[src/rtl/load_store_unit.sv]
// load_store_unit: RV32 load/store sequencer; aligns, extends and read-modify-writes sub-word stores.
module load_store_unit (
  input  logic        Clk,
  input  logic        Reset,
  input  logic        req_valid,
  input  logic [2:0]  req_op,
  input  logic [31:0] req_addr,
  input  logic [31:0] req_wdata,
  output logic        req_ready,
  output logic        rsp_valid,
  output logic [31:0] rsp_rdata,
  output logic        rsp_misalign,
  output logic [31:0] mem_address,
  output logic [31:0] mem_writeData,
  output logic        mem_memWrite,
  output logic        mem_memRead,
  input  logic [31:0] mem_readData
);
  localparam logic [2:0] OP_LW = 3'd0, OP_LH = 3'd1, OP_LHU = 3'd2, OP_LB = 3'd3,
                         OP_LBU = 3'd4, OP_SW = 3'd5, OP_SH = 3'd6, OP_SB = 3'd7;
  typedef enum logic [1:0] {IDLE, READ, WRITE, DONE} state_t;
  state_t state, nextState;
  logic [2:0] op;
  logic [31:0] addr, wdata, word, loadData, mergedWord;
  logic [15:0] selHalf;
  logic [7:0] selByte;
  logic isLoad, isFault;
  function automatic logic misaligned(input logic [2:0] o, input logic [1:0] a);
    return ((o == OP_LW || o == OP_SW) && a != 2'b00) ||
           ((o == OP_LH || o == OP_LHU || o == OP_SH) && a[0]);
  endfunction
  assign isLoad = op < OP_SW;
  assign isFault = misaligned(op, addr[1:0]);
  always_ff @(posedge Clk or posedge Reset)
    if (Reset) begin
      state <= IDLE;
      op <= '0;
      addr <= '0;
      wdata <= '0;
      word <= '0;
    end else begin
      state <= nextState;
      if (state == IDLE && req_valid) begin
        op <= req_op;
        addr <= req_addr;
        wdata <= req_wdata;
      end
      if (state == READ) word <= mem_readData;
    end
  always_comb begin
    nextState = state;
    case (state)
      IDLE:  if (req_valid) nextState = misaligned(req_op, req_addr[1:0]) ? DONE :
                                        req_op == OP_SW ? WRITE : READ;
      READ:  nextState = isLoad ? DONE : WRITE;
      WRITE: nextState = DONE;
      DONE:  nextState = IDLE;
      default: nextState = IDLE;
    endcase
  end
  assign selHalf = addr[1] ? word[31:16] : word[15:0];
  assign selByte = word[{addr[1:0], 3'b000} +: 8];
  assign loadData = op == OP_LH  ? {{16{selHalf[15]}}, selHalf} :
                    op == OP_LHU ? {16'b0, selHalf} :
                    op == OP_LB  ? {{24{selByte[7]}}, selByte} :
                    op == OP_LBU ? {24'b0, selByte} : word;
  // Sub-word stores patch only their lane of the word fetched in READ.
  always_comb begin
    mergedWord = word;
    if (op == OP_SW) mergedWord = wdata;
    else if (op == OP_SH) mergedWord[{addr[1], 4'b0000} +: 16] = wdata[15:0];
    else if (op == OP_SB) mergedWord[{addr[1:0], 3'b000} +: 8] = wdata[7:0];
  end
  assign req_ready = state == IDLE;
  assign rsp_valid = state == DONE;
  assign rsp_misalign = state == DONE && isFault;
  assign rsp_rdata = (state == DONE && isLoad && !isFault) ? loadData : 32'b0;
  assign mem_memRead = state == READ;
  assign mem_memWrite = state == WRITE;
  assign mem_address = (state == READ || state == WRITE) ? {2'b00, addr[31:2]} : 32'b0;
  assign mem_writeData = state == WRITE ? mergedWord : 32'b0;
endmodule

[config.mk]
export PLATFORM = asap7
export DESIGN_NAME = load_store_unit
export DESIGN_NICKNAME = d
export VERILOG_FILES = /design/src/rtl/load_store_unit.sv
export SDC_FILE = /design/constraint.sdc
export NUM_CORES = 1
export LEC_CHECK = 0
export ABC_AREA = 1
export ABC_CLOCK_PERIOD_IN_PS = 210
export BUFFER_PORTS_ARGS = -buffer_cell BUFx2_ASAP7_75t_R
export CAP_MARGIN = 20
export CORE_UTILIZATION = 31
export CORNER = BC
export DETAILED_ROUTE_END_ITERATION = 8
export PLACE_DENSITY = 0.52
export SYNTH_ARGS = -nofsm -noshare
export SYNTH_HDL_FRONTEND = slang
export SYNTH_SLANG_ARGS = --single-unit
[constraint.sdc]
# times in ps, capacitances in fF
create_clock -name Clk -period 210 [get_ports Clk]
set_input_delay 10.5 -clock Clk [delete_from_list [all_inputs] [get_ports Clk]]
set_output_delay 10.5 -clock Clk [all_outputs]
set_load 3 [all_outputs]
[asap7_excerpts/config.mk]
# Some lines of asap7/config.mk
# The design's config.mk overrides what is set with ?=.
export DONT_USE_CELLS          = *x1p*_ASAP7* *xp*_ASAP7*
export DONT_USE_CELLS          += SDF* ICG*
export PLACE_DENSITY ?= 0.60
export MIN_ROUTING_LAYER       ?= M2
export MIN_CLK_ROUTING_LAYER   ?= M4
export MAX_ROUTING_LAYER       ?= M7
[asap7_excerpts/tech.lef]
# Some lines of asap7/lef/asap7_tech_1x_201209.lef
LAYER M2
  TYPE ROUTING ;
  DIRECTION HORIZONTAL ;
  WIDTH 0.018 ;
  PITCH 0.045 0.036 ;
END M2
LAYER M3
  TYPE ROUTING ;
  DIRECTION VERTICAL ;
  PITCH 0.036 ;
  WIDTH 0.018 ;
END M3
LAYER M4
  TYPE ROUTING ;
  DIRECTION HORIZONTAL ;
  PITCH 0.048 ;
  WIDTH 0.024 ;
END M4
LAYER M5
  TYPE ROUTING ;
  DIRECTION VERTICAL ;
  PITCH 0.048 ;
  WIDTH 0.024 ;
END M5
LAYER M6
  TYPE ROUTING ;
  DIRECTION HORIZONTAL ;
  PITCH 0.064 ;
  WIDTH 0.032 ;
END M6
LAYER M7
  TYPE ROUTING ;
  DIRECTION VERTICAL ;
  PITCH 0.064 ;
  WIDTH 0.032 ;
  TYPE ROUTING ;
  DIRECTION VERTICAL ;
END M7
# Some lines of asap7/lef/asap7sc7p5t_28_R_1x_220121a.lef
SITE asap7sc7p5t
  CLASS CORE ;
  SIZE 0.054 BY 0.270 ;
END asap7sc7p5t
[asap7_excerpts/setRC.tcl]
# Some lines of asap7/setRC.tcl
# Resistance in kohm and capacitance in fF, per um of wire. Final timing uses extracted values instead.
set_layer_rc -layer M2 -resistance 4.62311E-02 -capacitance 1.84542E-01
set_layer_rc -layer M3 -resistance 3.63251E-02 -capacitance 1.53955E-01
set_layer_rc -layer M4 -resistance 2.03083E-02 -capacitance 1.89434E-01
set_layer_rc -layer M5 -resistance 1.93005E-02 -capacitance 1.71593E-01
set_layer_rc -layer M6 -resistance 1.18619E-02 -capacitance 1.76146E-01
set_layer_rc -layer M7 -resistance 1.25311E-02 -capacitance 1.47030E-01
set_wire_rc -signal -resistance 3.23151E-02 -capacitance 1.73323E-01
set_wire_rc -clock -resistance 5.13971E-02 -capacitance 1.44549E-01
[asap7_excerpts/cells.lib]
/* Parts of the Liberty data used for synthesis and timing (excerpt, values as in the source).
   Cells: for some kinds of gate, the type with the most instances after synthesis (run 1). It also
   covers part of the worst setup path after layout (run 1). Some of that path's arcs have their
   delay table, in full. Units and nominal conditions, the same in each file, are given once. Other
   cells, attributes and tables are omitted. */
/* asap7/lib/NLDM/asap7sc7p5t_AO_RVT_FF_nldm_211120.lib.gz */
library (asap7sc7p5t_AO_RVT_FF_nldm_211120) {
  delay_model : table_lookup;
  capacitive_load_unit (1,ff);
  leakage_power_unit : "1pW";
  time_unit : "1ps";
  voltage_unit : "1V";
  input_threshold_pct_fall : 50;
  input_threshold_pct_rise : 50;
  nom_temperature : 0;
  nom_voltage : 0.77;
  output_threshold_pct_fall : 50;
  output_threshold_pct_rise : 50;
  slew_lower_threshold_pct_fall : 10;
  slew_lower_threshold_pct_rise : 10;
  slew_upper_threshold_pct_fall : 90;
  slew_upper_threshold_pct_rise : 90;
  operating_conditions (PVT_0P77V_0C) {
    process : 1;
    temperature : 0;
    voltage : 0.77;
  }
  lu_table_template (delay_template_7x7_x1) {
    variable_1 : input_net_transition;
    variable_2 : total_output_net_capacitance;
  }
  cell (AO21x1_ASAP7_75t_R) {
    area : 0.08748;
    leakage_power () {
      value : 82.0151;
    }
    pin (Y) {
      direction : output;
      function : "(A1 * A2) + (B)";
      max_capacitance : 46.08;
    }
    pin (A1) {
      direction : input;
      capacitance : 0.620008;
    }
    pin (A2) {
      direction : input;
      capacitance : 0.634173;
    }
    pin (B) {
      direction : input;
      capacitance : 0.634463;
    }
  }
  cell (AOI21x1_ASAP7_75t_R) {
    area : 0.11664;
    pin (Y) {
      direction : output;
      function : "(!A1 * !B) + (!A2 * !B)";
      max_capacitance : 23.04;
      timing () {
        related_pin : "A2";
        timing_sense : negative_unate;
        timing_type : combinational;
        cell_rise (delay_template_7x7_x1) {
          index_1 ("5, 10, 20, 40, 80, 160, 320");
          index_2 ("0.36, 0.72, 1.44, 2.88, 5.76, 11.52, 23.04");
          values ( \
            "6.61904, 7.57595, 9.43794, 13.1391, 20.4504, 35.0378, 64.2007", \
            "7.76555, 8.77546, 10.6628, 14.3608, 21.6687, 36.3202, 65.4578", \
            "9.39493, 10.5845, 12.7651, 16.7629, 24.143, 38.7732, 67.8957", \
            "11.7534, 13.1869, 15.8286, 20.4805, 28.7235, 43.594, 72.5818", \
            "15.2158, 17.0023, 20.3459, 26.1667, 36.0269, 52.7429, 82.5106", \
            "20.6427, 22.9044, 27.1395, 34.3163, 46.5634, 66.3428, 100.886", \
            "29.273, 32.1719, 37.6842, 47.0505, 62.379, 87.3435, 128.041" \
          );
        }
      }
    }
    pin (A1) {
      direction : input;
      capacitance : 1.23979;
    }
    pin (A2) {
      direction : input;
      capacitance : 1.08977;
    }
    pin (B) {
      direction : input;
      capacitance : 1.24162;
    }
  }
}
/* asap7/lib/NLDM/asap7sc7p5t_SIMPLE_RVT_FF_nldm_211120.lib.gz */
library (asap7sc7p5t_SIMPLE_RVT_FF_nldm_250407) {
  cell (NAND2x1_ASAP7_75t_R) {
    area : 0.08748;
    cell_leakage_power : 73.0228;
    leakage_power () {
      value : 73.0228;
    }
    pin (Y) {
      direction : output;
      function : "(!A) + (!B)";
      max_capacitance : 46.08;
    }
    pin (A) {
      direction : input;
      capacitance : 1.07898;
    }
    pin (B) {
      direction : input;
      capacitance : 1.08055;
    }
  }
  cell (NOR2x1_ASAP7_75t_R) {
    area : 0.08748;
    cell_leakage_power : 45.8729;
    leakage_power () {
      value : 45.8729;
    }
    pin (Y) {
      direction : output;
      function : "(!A * !B)";
      max_capacitance : 46.08;
    }
    pin (A) {
      direction : input;
      capacitance : 1.08944;
    }
    pin (B) {
      direction : input;
      capacitance : 1.10419;
    }
  }
}
/* asap7/lib/NLDM/asap7sc7p5t_SEQ_RVT_FF_nldm_220123.lib */
library (asap7sc7p5t_SEQ_RVT_FF_nldm_220123) {
  lu_table_template (delay_template_7x7) {
    variable_1 : input_net_transition;
    variable_2 : total_output_net_capacitance;
  }
  cell (DFFASRHQNx1_ASAP7_75t_R) {
    area : 0.37908;
    leakage_power () {
      value : 190.671;
    }
    pin (QN) {
      direction : output;
      function : "IQN";
      max_capacitance : 46.08;
      timing () {
        related_pin : "CLK";
        timing_sense : non_unate;
        timing_type : rising_edge;
        cell_rise (delay_template_7x7) {
          index_1 ("5, 10, 20, 40, 80, 160, 320");
          index_2 ("0.72, 1.44, 2.88, 5.76, 11.52, 23.04, 46.08");
          values ( \
            "36.9439, 40.4758, 46.3054, 55.9834, 72.4464, 103.23, 163.707", \
            "38.459, 42.001, 47.8334, 57.5094, 74.0094, 104.727, 165.441", \
            "41.1668, 44.7092, 50.5411, 60.2201, 76.7139, 107.432, 168.159", \
            "45.1073, 48.6359, 54.4694, 64.1477, 80.6348, 111.372, 172.001", \
            "50.24, 53.786, 59.6159, 69.2883, 85.7843, 116.456, 177.253", \
            "56.9003, 60.432, 66.263, 75.9417, 92.3965, 123.158, 183.723", \
            "64.9872, 68.507, 74.3301, 83.9773, 100.474, 131.281, 191.669" \
          );
        }
      }
    }
    pin (CLK) {
      direction : input;
      capacitance : 0.503152;
    }
    pin (D) {
      direction : input;
      capacitance : 0.623429;
    }
    pin (RESETN) {
      direction : input;
      capacitance : 0.802909;
    }
    pin (SETN) {
      direction : input;
      capacitance : 1.16446;
    }
    ff (IQN,IQNN) {
      clear : "!SETN";
      clocked_on : "CLK";
      next_state : "!D";
      preset : "!RESETN";
    }
  }
}
== After elaboration in Yosys (flattened, before gate mapping) ==
Cells that the tools add are included.

* Reductions and logical operators: 23
* Div/mod/pow operators: 0
* Multiplexer cells: 18
* Eq/ne operators: 15
* Bitwise gates (word level): 0
* $add $sub $neg: 2
* Shift operators: 5
* Magnitude comparators: 1
* Multiply operators: 0

{| class="wikitable"
|+ Operator list
! cell !! number
|-
| 32-bit 2-to-1 mux || 9
|-
| 32-bit bitwise mux || 2
|-
| 16-bit by 7-bit variable shift with 32-bit output, first input constant || 1
|-
| 8-bit by 7-bit variable shift with 32-bit output, first input constant || 1
|-
| 16-bit by 7-bit indexed part select with 32-bit output || 1
|-
| 32-bit by 6-bit indexed part select with 8-bit output || 1
|-
| 8-bit by 7-bit indexed part select with 32-bit output || 1
|-
| 30-bit 2-to-1 mux || 1
|-
| 3-bit == test, second input constant || 6
|-
| 16-bit 2-to-1 mux || 1
|-
| 5-bit negator with 7-bit output || 2
|-
| 3-bit by 2-bit == test with 1-bit output, second input constant || 3
|-
| 1-bit logical OR || 9
|-
| 1-bit logical AND || 8
|-
| 2-bit case mux with 4 select lines || 1
|-
| 3-bit by 1-bit == test with 1-bit output, second input constant || 2
|-
| 3-bit zero test || 2
|-
| 2-bit 2-to-1 mux || 3
|-
| 2-bit == test, second input constant || 2
|-
| 2-bit nonzero test || 2
|-
| 3-bit < comparator, second input constant || 1
|-
| 2-bit by 1-bit == test with 1-bit output, second input constant || 1
|-
| 2-bit zero test || 1
|-
| 2-bit != test, second input constant || 1
|-
| 2 further kinds || 2
|}

* Output and inout port bits: 101
* Register bits: 101
* RAM bits: 0
* Logic and storage cells: 69
* Memories kept: 0
* Bits in latches: 0
* ROM bits: 0

== Logic depth before layout (Yosys ltp) ==
Gate-level depths: netlist (run 1).

* Depth after elaboration: 8
* Gate-level depth with buffers: 9
* Mapped depth without buffers: 7

== Least setup slack after synthesis (run 1) ==
OpenSTA, ideal clock, no wires.

* Path type: flip-flop to output port
* From: reg addr[0]
* To: out rsp_rdata[13]
* Cell stages (with the launch flop): 9
* Required time: 199.5 ps
* Slack: 13.3 ps
* Data arrival time: 186.2 ps
* Cell sequence: DFFASRHQNx1 INVx1 BUFx6f NOR2x1 OAI21x1 AOI21x1 BUFx6f OAI21x1 NOR2x2

* Cells in the longest elaborated chain, start to end: 6
* Elaborated cells on any way between the ends: 11

{| class="wikitable"
|+ RTL lines
! element !! line !! text
|-
| start, declared || 24 || <nowiki>logic [31:0] addr, wdata, word, loadData, mergedWord;</nowiki>
|-
| start signal, assigned || 45 || <nowiki>addr <= req_addr;</nowiki>
|-
| branches (longest 5 deep; another with 32-bit by 6-bit indexed part select with 8-bit output) || - ||
|-
| 32-bit 2-to-1 mux (*) || 77 || <nowiki>assign rsp_rdata = (state == DONE && isLoad && !isFault) ? loadData : 32'b0;</nowiki>
|-
| end, declared || 11 || <nowiki>output logic [31:0] rsp_rdata,</nowiki>
|}

Every way passes the cells marked *.

== Final worst setup path (run 1) ==
* From: reg op[1]
* To: out mem_writeData[27]

* Cells in the longest elaborated chain, start to end: 5
* Elaborated cells on any way between the ends: 7

{| class="wikitable"
|+ RTL lines
! element !! line !! text
|-
| start, declared || 23 || <nowiki>logic [2:0] op;</nowiki>
|-
| start signal, assigned || 44 || <nowiki>op <= req_op;</nowiki>
|-
| 3-bit == test || 72 || <nowiki>else if (op == OP_SB) mergedWord[{addr[1:0], 3'b000} +: 8] = wdata[7:0];</nowiki>
|-
| 32-bit 2-to-1 mux || 72 ||
|-
| 32-bit 2-to-1 mux || 71 || <nowiki>else if (op == OP_SH) mergedWord[{addr[1], 4'b0000} +: 16] = wdata[15:0];</nowiki>
|-
| 32-bit 2-to-1 mux (*) || 70 || <nowiki>if (op == OP_SW) mergedWord = wdata;</nowiki>
|-
| 32-bit 2-to-1 mux (*) || 81 || <nowiki>assign mem_writeData = state == WRITE ? mergedWord : 32'b0;</nowiki>
|-
| end, declared || 14 || <nowiki>output logic [31:0] mem_writeData,</nowiki>
|}

Every way passes the cells marked *; elsewhere a longest branch is shown, timed or not.

== The excerpt's cells in the synthesized netlist (run 1) ==
{| class="wikitable"
|+ Cells by type
! cell type !! number !! area (um2)
|-
| NOR2x1 || 128 || 11.197
|-
| AO21x1 || 105 || 9.185
|-
| DFFASRHQNx1 || 101 || 38.287
|-
| NAND2x1 || 88 || 7.698
|-
| AOI21x1 || 82 || 9.564
|-
| types not in the excerpt (24) || 388 || 37.923
|-
| total || 892 || 113.855
|}

== Cell delays on the worst setup path of the routed design (run 1) ==
Extracted parasitics: loads include the wires, and delays are computed at the effective capacitance, not at the whole load.

* Path type: flip-flop to output port
* Clock arrival at the launching flip-flop: 51.6 ps

{| class="wikitable"
|+ Arcs
! cell type !! timing arc !! edges !! wire delay to the input (ps) !! input slew (ps) !! load (fF) !! cell delay (ps)
|-
| DFFASRHQNx1 || CLK to QN || rise to rise || 0.0 || 24.3 || 1.42 || 45.4
|-
| BUFx6f || A to Y || rise to rise || 0.1 || 18.1 || 9.77 || 18.4
|-
| BUFx6f || A to Y || rise to rise || 0.4 || 13.8 || 2.39 || 13.4
|-
| NOR2x2 || B to Y || rise to fall || 0.2 || 6.0 || 5.77 || 11.1
|-
| NAND2x2 || A to Y || fall to rise || 1.0 || 21.5 || 3.94 || 16.4
|-
| NOR2x2 || B to Y || rise to fall || 0.4 || 19.6 || 5.69 || 14.8
|-
| BUFx6f || A to Y || fall to fall || 1.5 || 21.0 || 8.55 || 19.0
|-
| AOI21x1 || A2 to Y || fall to rise || 1.6 || 12.8 || 1.57 || 11.6
|-
| OAI21x1 || B to Y || rise to fall || 0.1 || 22.1 || 1.15 || 11.2
|-
| AOI21x1 || A2 to Y || fall to rise || 0.1 || 14.4 || 0.78 || 9.7
|-
| BUFx3 || A to Y || rise to rise || 0.1 || 11.3 || 3.24 || 15.4
|}

* Data arrival time: 243.7 ps
* Required time: 199.5 ps
* Slack: -44.2 ps

==> flow_summary.rst, run 1 <==
.. list-table::
   :header-rows: 1

   * - Metric
     - Value
   * - Warnings from Yosys
     - 1
   * - Nature of the critical path endpoint
     - primary output
   * - Ratio of total power to cell area
     - 48230 nW/µm²
   * - Effective utilization at floorplan
     - 0.3151
   * - WP data required
     - 200 ps
   * - Synthesized area divided by synthesized cell count
     - 0.1276 µm²
   * - M2 track demand over resource in global routing
     - 0.2136
   * - Sequential fraction of the synthesis area
     - 0.3363
   * - Data arrival time of the critical path
     - 244 ps
   * - Hold Crit Start
     - req_addr[0]
   * - Hold Path Sink
     - addr[0]
   * - First-pass iteration count of the detailed router
     - 4
   * - Post-synth top area cell
     - DFFASRHQNx1_ASAP7_75t_R
   * - Number of cells traversed by the worst register-to-register path
     - 7
   * - Maximum cell stage delay along the critical path
     - 45 ps
   * - Placement row count
     - 70
   * - Setup CP Type
     - flip-flop to primary output
   * - Series of cell instances along the critical path
     - BUFx6f > BUFx6f > NOR2x2 > NAND2x2 > NOR2x2 > BUFx6f > AOI21x1 > OAI21x1 > AOI21x1 > BUFx3
   * - Worst setup slack for register-to-register paths
     - 3 ps
   * - Fraction of layout instances using a drive strength above 1
     - 0.5199
   * - Placed wire-length estimate
     - 2637 µm
   * - Antenna Nets Post-Route
     - 0
   * - Maximum number of pins on one net before global-route repair
     - 49
   * - Die Y-Extent
     - 21.16 µm
   * - Total congestion overflow
     - 0
   * - Setup slack after placement
     - 8.616 ps
   * - Global Route Usage Sum
     - 0.09561
   * - Vias in the first global route
     - 9834
   * - Number of pins with negative max-slew slack in the final report
     - 0
   * - Max_cap viols
     - 0
   * - Detail-routed via count per cell
     - 6.354
   * - Most Frequent Cell on Critical Path
     - BUFx6f_ASAP7_75t_R
   * - Hold Path Class
     - input port to flip-flop
   * - RR Endpoint
     - addr[7]
   * - Run status
     - finished, violations left
   * - M4 Usage GRT
     - 0.03313
   * - Fill count
     - 2013
   * - Maximum count of clock buffers along a single path
     - 2
   * - Worst hold slack after final layout
     - 2.286 ps
   * - Post-layout utilization of the core
     - 0.4807
   * - Count of buffers from port buffering
     - 200
   * - Setup repair after global routing missed its margin
     - yes
   * - Source of the worst register-to-register timing path
     - state[0]
   * - Total wire length
     - 3604 µm
   * - Instance count along the most critical hold path
     - 5
   * - Maximum operating frequency
     - 3934 MHz
   * - Routed len/inst
     - 2.154 µm
   * - Number of setup violations in the final report
     - 94
   * - Gate count of the mapped netlist
     - 892
   * - Most frequent cells in the layout
     - 422 x BUFx2_ASAP7_75t_R, 105 x AO21x1_ASAP7_75t_R, 101 x DFFASRHQNx1_ASAP7_75t_R, 101 x TIEHIx1_ASAP7_75t_R, 90 x NOR2x1_ASAP7_75t_R
   * - I/O pins
     - 203
   * - Worst slew pin tran
     - 65.19 ps
   * - Critical path startpoint category
     - flip-flop
   * - Worst vdd ir
     - 11.45 mV
   * - Most common cell after layout, fill and taps aside
     - BUFx2_ASAP7_75t_R
   * - Clock Root Buffer
     - BUFx4_ASAP7_75t_R
   * - Final setup margin
     - -44.18 ps
   * - Highest-utilization routing layer at the global route stage
     - M2
   * - Cell family with the largest share of critical-path delay
     - buffers and inverters
   * - Leakage power
     - 102.9 nW
   * - Flop and latch count out of synthesis
     - 101
   * - TritonCTS clock tree
     - done
   * - Number of design rule violations left after detail routing
     - 0
   * - Worst-skew pair later-pin latency
     - 52 ps
   * - N_diodes
     - 0
   * - Max-Slew Margin vs Limit
     - 0.7963
   * - Skew final
     - 4.546 ps
   * - Die outline area
     - 447.9 µm²
   * - First-iteration detailed-routing DRC count
     - 155
   * - Part of the cycle the worst path needs
     - 1.210
   * - Violated checks
     - negative setup slack
   * - First-pass GRT wire length
     - 5410 µm
   * - Top cells by area in the synthesized netlist
     - DFFASRHQNx1_ASAP7_75t_R 34%, NOR2x1_ASAP7_75t_R 9.8%, AOI21x1_ASAP7_75t_R 8.4%
   * - Shortest period the worst path allows
     - 254.2 ps
   * - Core ar.
     - 361.3 µm²
   * - Buf+Inv Stages, Crit Path
     - 4
   * - Vias after detailed routing
     - 10630
   * - Number of sinks on the clock net
     - 101
   * - Master of the slowest instance on the critical path
     - DFFASRHQNx1_ASAP7_75t_R
   * - Final net count
     - 1630
   * - Die X
     - 21.16 µm
   * - H-tree lvl count
     - 3
   * - Netlist area before placement
     - 113.9 µm²
   * - Clock buffers created by TritonCTS
     - 9
   * - Post-CTS clock slew at the launch and capture registers of the worst setup and hold paths
     - 24 ps
   * - Distinct cell type count after synthesis
     - 29
   * - Register Area
     - 38.29 µm²
   * - Combined area of the multi-input logic cells
     - 69.02 µm²
   * - CP max FO
     - 7
   * - Placer congestion estimate
     - 0.5725
   * - Area fraction of the dominant cell type after synthesis
     - 0.3363
   * - Layout-stage area growth over the synthesis result
     - 52.53%
   * - Final number of hold-violating endpoints
     - 0
   * - M3 track utilization from global routing
     - 0.1978
## metrics by stage
stage | cells | total power, mW | cell area (µm²) | TNS [ps]
6_report | 1673 | 8.375 | 173.7 | -2997
5_1_grt | 1673 | 8.668 | 173.7 | -3972
4_1_cts | 1638 | 8.085 | 167.9 | -2898
3_5_place_dp | 1324 | 6.486 | 137.4 | 0
3_3_place_gp | 1324 | 6.477 | 137.4 | 0
2_1_floorplan | 993 | 5.513 | 118.3 | 0
## metal layers
layer,wire [µm],vias up
M7,0,-
M3,1803,539
M6,0,0
M5,96,0
M2,1396,5868
M1,-,4125
M4,307,98
## worst register-to-register path: stages, from the launching register on
cell and delay [ps]:
DFFASRHQNx1_ASAP7_75t_R 46, BUFx3_ASAP7_75t_R 18, AND2x2_ASAP7_75t_R 26, NAND2x2_ASAP7_75t_R 21, BUFx6f_ASAP7_75t_R 33, NAND2x1_ASAP7_75t_R 20
OA21x2_ASAP7_75t_R 18, BUFx2_ASAP7_75t_R 13
## power breakdown
part / switching (mW) / internal (mW) / total [mW]
registers: 0.392 / 1.23 / 1.62
logic: 3.23 / 3.05 / 6.28
clock network: 0.274 / 0.195 / 0.470
total: 3.90 / 4.48 / 8.38
## cells by family after synthesis
| kind of cell | Yosys count | share of synthesized area |
|---|---|---|
| AO/OA/AOI/OAI | 348 | 0.3232 |
| AND/OR/NAND/NOR | 309 | 0.2550 |
| buffers and inverters | 132 | 0.08477 |
| flip-flops | 101 | 0.3363 |
| other | 2 | 0.0007683 |
## flip-flops by register name, indices dropped and copies added, names as in the netlist
register / flops
wdata: 32
op: 3
word: 32
addr: 32
state: 2
## how the worst max path moves through the flow
stage                        endpoint  slack, ps  startpoint  cells past startpoint
floorplan               rsp_rdata[13]         13     addr[0]                      8
global placement    mem_writeData[30]         10     addr[1]                      8
detailed placement  mem_writeData[30]          9     addr[1]                      8
CTS                      rsp_rdata[8]        -41       op[0]                      9
global route            rsp_rdata[18]        -54       op[1]                      9
finish              mem_writeData[27]        -44       op[1]                     10
## layout make-up
type | count | share of cell area
clock inverter | 4 | 0.004869
timing repair buffer | 597 | 0.3026
sequential | 101 | 0.2205
multi-input combinational | 657 | 0.3974
inverter | 59 | 0.01654
tie | 103 | 0.02594
clock buffer | 12 | 0.008647
tap | 140 | 0.02351
## synth_stat cells
cell / count
TIEHIx1_ASAP7_75t_R: 1
AND2x2_ASAP7_75t_R: 36
DFFASRHQNx1_ASAP7_75t_R: 101
AOI211x1_ASAP7_75t_R: 7
OR3x1_ASAP7_75t_R: 1
NAND2x1_ASAP7_75t_R: 88
AND2x4_ASAP7_75t_R: 1
NAND3x1_ASAP7_75t_R: 11
INVx2_ASAP7_75t_R: 4
NOR2x1_ASAP7_75t_R: 128
BUFx3_ASAP7_75t_R: 8
BUFx6f_ASAP7_75t_R: 9
OAI21x1_ASAP7_75t_R: 74
TIELOx1_ASAP7_75t_R: 1
AOI21x1_ASAP7_75t_R: 82
BUFx12f_ASAP7_75t_R: 4
OR2x2_ASAP7_75t_R: 1
INVx5_ASAP7_75t_R: 2
AO22x1_ASAP7_75t_R: 1
AND3x1_ASAP7_75t_R: 12
INVx1_ASAP7_75t_R: 52
BUFx2_ASAP7_75t_R: 52
NOR2x2_ASAP7_75t_R: 10
NOR3x1_ASAP7_75t_R: 2
NAND2x2_ASAP7_75t_R: 3
AO21x1_ASAP7_75t_R: 105
AND4x1_ASAP7_75t_R: 16
OA21x2_ASAP7_75t_R: 79
INVx4_ASAP7_75t_R: 1
## what timing repair did
item                       CTS  global route
hold buffers               274            29
resized for setup          172            62
setup buffers               18             6
pin swaps                   19            21
setup endpoints to repair   96           114
hold endpoints to repair   119            17
cloned                       8             2
Power figures use the tool's default switching activity.
==> run 2, diff against run 1 <==
--- a/config.mk
+++ b/config.mk
@@ -9,10 +9,12 @@
 export ABC_CLOCK_PERIOD_IN_PS = 210
 export BUFFER_PORTS_ARGS = -buffer_cell BUFx2_ASAP7_75t_R
 export CAP_MARGIN = 20
+export CELL_PAD_IN_SITES_DETAIL_PLACEMENT = 2
+export CELL_PAD_IN_SITES_GLOBAL_PLACEMENT = 2
 export CORE_UTILIZATION = 31
 export CORNER = BC
 export DETAILED_ROUTE_END_ITERATION = 8
-export PLACE_DENSITY = 0.52
+export PLACE_DENSITY = 0.74
 export SYNTH_ARGS = -nofsm -noshare
 export SYNTH_HDL_FRONTEND = slang
 export SYNTH_SLANG_ARGS = --single-unit
==> flow_summary.rst, run 2 (synthesized netlist as in run 1, its figures left out) <==
.. list-table::
   :header-rows: 1

   * - Metric
     - Value
   * - Run status
     - finished, violations left
   * - Violated checks
     - negative setup slack
   * - Layout-stage area growth over the synthesis result
     - 57.24%
   * - Hold Path Class
     - input port to flip-flop
   * - Nature of the critical path endpoint
     - primary output
   * - Final net count
     - 1663
   * - Series of cell instances along the critical path
     - BUFx6f > OAI21x1 > NOR2x2 > INVx3 > BUFx12f > OAI21x1 > AOI21x1 > BUFx3
   * - Placer congestion estimate
     - 0.5717
   * - Final number of hold-violating endpoints
     - 0
   * - Placement row count
     - 70
   * - H-tree lvl count
     - 3
   * - Die Y-Extent
     - 21.16 µm
   * - Number of non-filler instances in the completed layout
     - 1706
   * - First-pass GRT wire length
     - 6540 µm
   * - Max-Slew Margin vs Limit
     - 0.7680
   * - Post-CTS clock slew at the launch and capture registers of the worst setup and hold paths
     - 24 ps
   * - Shortest period the worst path allows
     - 261.0 ps
   * - Critical path startpoint category
     - flip-flop
   * - Detailed-routed wire length on M4
     - 366 µm
   * - Master of the slowest instance on the critical path
     - DFFASRHQNx1_ASAP7_75t_R
   * - N_diodes
     - 0
   * - Global Route Usage Sum
     - 0.1190
   * - Maximum cell stage delay along the critical path
     - 46 ps
   * - Fraction of layout instances using a drive strength above 1
     - 0.5338
   * - Antenna Nets Post-Route
     - 0
   * - Registers with the most flip-flops
     - addr (32), wdata (32), word (32)
   * - Ratio of total power to cell area
     - 48680 nW/µm²
   * - Post-layout utilization of the core
     - 0.4955
   * - Skew final
     - 4.436 ps
   * - Number of pins with negative max-slew slack in the final report
     - 0
   * - Worst vdd ir
     - 11.65 mV
   * - Die outline area
     - 447.9 µm²
   * - Vias in the first global route
     - 10940
   * - Total congestion overflow
     - 0
   * - CP max FO
     - 17
   * - Detailed-routing wirelength on M2
     - 1660 µm
   * - Leakage power
     - 109.6 nW
   * - Setup TNS after final layout
     - -3254 ps
   * - Buf+Inv Stages, Crit Path
     - 4
   * - Clock buffers created by TritonCTS
     - 9
   * - Number of sinks on the clock net
     - 101
   * - Effective utilization at floorplan
     - 0.3151
   * - Fill count
     - 2545
   * - Final setup margin
     - -50.97 ps
   * - First-pass iteration count of the detailed router
     - 4
   * - WP data required
     - 200 ps
   * - Maximum number of pins on one net before global-route repair
     - 46
   * - Length of routed M3 wiring
     - 2511 µm
   * - Maximum count of clock buffers along a single path
     - 2
   * - Total wire length
     - 4629 µm
   * - Cell total after placement
     - 1315
   * - First-iteration detailed-routing DRC count
     - 173
   * - Core ar.
     - 361.3 µm²
   * - Data arrival time of the critical path
     - 250 ps
   * - Worst-skew pair later-pin latency
     - 54 ps
   * - Detail-routed via count per cell
     - 6.589
   * - Most frequent cells in the layout
     - 419 x BUFx2_ASAP7_75t_R, 105 x AO21x1_ASAP7_75t_R, 104 x BUFx3_ASAP7_75t_R
   * - Placed wire-length estimate
     - 2827 µm
   * - TritonCTS clock tree
     - done
   * - Cell family with the largest share of critical-path delay
     - buffers and inverters
   * - Maximum operating frequency
     - 3832 MHz
   * - Clock Root Buffer
     - BUFx4_ASAP7_75t_R
   * - Number of setup violations in the final report
     - 95
   * - Most Frequent Cell on Critical Path
     - OAI21x1_ASAP7_75t_R
   * - Most common cell after layout, fill and taps aside
     - BUFx2_ASAP7_75t_R
   * - Setup repair after global routing missed its margin
     - yes
   * - Number of design rule violations left after detail routing
     - 0
   * - Max_cap viols
     - 0
   * - Vias after detailed routing
     - 11240
   * - Routed len/inst
     - 2.713 µm
   * - Part of the cycle the worst path needs
     - 1.243
   * - Count of buffers from port buffering
     - 200
   * - Worst slew pin tran
     - 74.25 ps
   * - I/O pins
     - 203
   * - Setup CP Type
     - flip-flop to primary output
   * - Die X
     - 21.16 µm
run 2: power by group:
part           internal, mW  switching, mW  total (mW)
clock network         0.150          0.293       0.443
registers              1.23          0.434        1.67
logic                  3.20           3.41        6.61
run 2: worst min-delay path, stage by stage:
cell and delay (ps):
BUFx2_ASAP7_75t_R 11, BUFx2_ASAP7_75t_R 13, INVx1_ASAP7_75t_R 9, NOR2x1_ASAP7_75t_R 12, AO21x1_ASAP7_75t_R 15
run 2: final cells by class:
| cell class | instances | area [µm²] | share of cell area |
|---|---|---|---|
| timing repair buffer | 629 | 57.63 | 0.3219 |
| tie | 103 | 4.505 | 0.02516 |
| sequential | 101 | 38.29 | 0.2139 |
| tap | 140 | 4.082 | 0.02280 |
| clock buffer | 10 | 1.094 | 0.006108 |
| multi-input combinational | 658 | 69.44 | 0.3879 |
| clock inverter | 6 | 1.021 | 0.005701 |
| inverter | 59 | 2.960 | 0.01653 |
run 2: per-stage QoR:
stage	power, mW	instance area, µm²	setup slack [ps]	hold WS (ps)
2_1_floorplan	5.513	118.3	13.33	13.42
3_3_place_gp	6.492	136.8	12.82	25.45
3_5_place_dp	6.530	136.8	9.824	25.61
4_1_cts	8.285	171.2	-46.23	-19.68
5_1_grt	8.992	179.0	-58.37	0.4101
6_report	8.716	179.0	-50.97	3.186
run 2: per-layer routing:
metal / GRT usage / vias up / part of all wire
M4: 0.04398 / 103 / 0.079
M2: 0.2394 / 6371 / 0.36
M7: 0 / - / 0
M6: 0 / 0 / 0
M3: 0.2697 / 573 / 0.54
M5: 0.02007 / 0 / 0.020
M1: - / 4193 / -
run 2: timing repair:
| action | 4_1_cts | 5_1_grt |
|---|---|---|
| hold endpoints to repair | 117 | 29 |
| hold buffers | 276 | 38 |
| endpoints found under the setup margin | 97 | 113 |
| gates cloned | 14 | 12 |
| gates resized for setup | 216 | 72 |
| setup buffers | 30 | 10 |
| pin swaps | 23 | 35 |
run 2: path summary, 6_finish.rpt:
| path | start | to | slack [ps] | depth (start not counted) |
|---|---|---|---|---|
| max reg2reg | state[0] | word[15] | 4 | 8 |
| min in group asynchronous | Reset | wdata[24] | 8 | 5 |
| min | req_addr[0] | addr[0] | 3 | 5 |
| max | op[1] | rsp_rdata[28] | -51 | 8 |
| min reg2reg | word[26] | word[26] | 53 | 2 |
| max in group asynchronous | Reset | addr[23] | 171 | 5 |
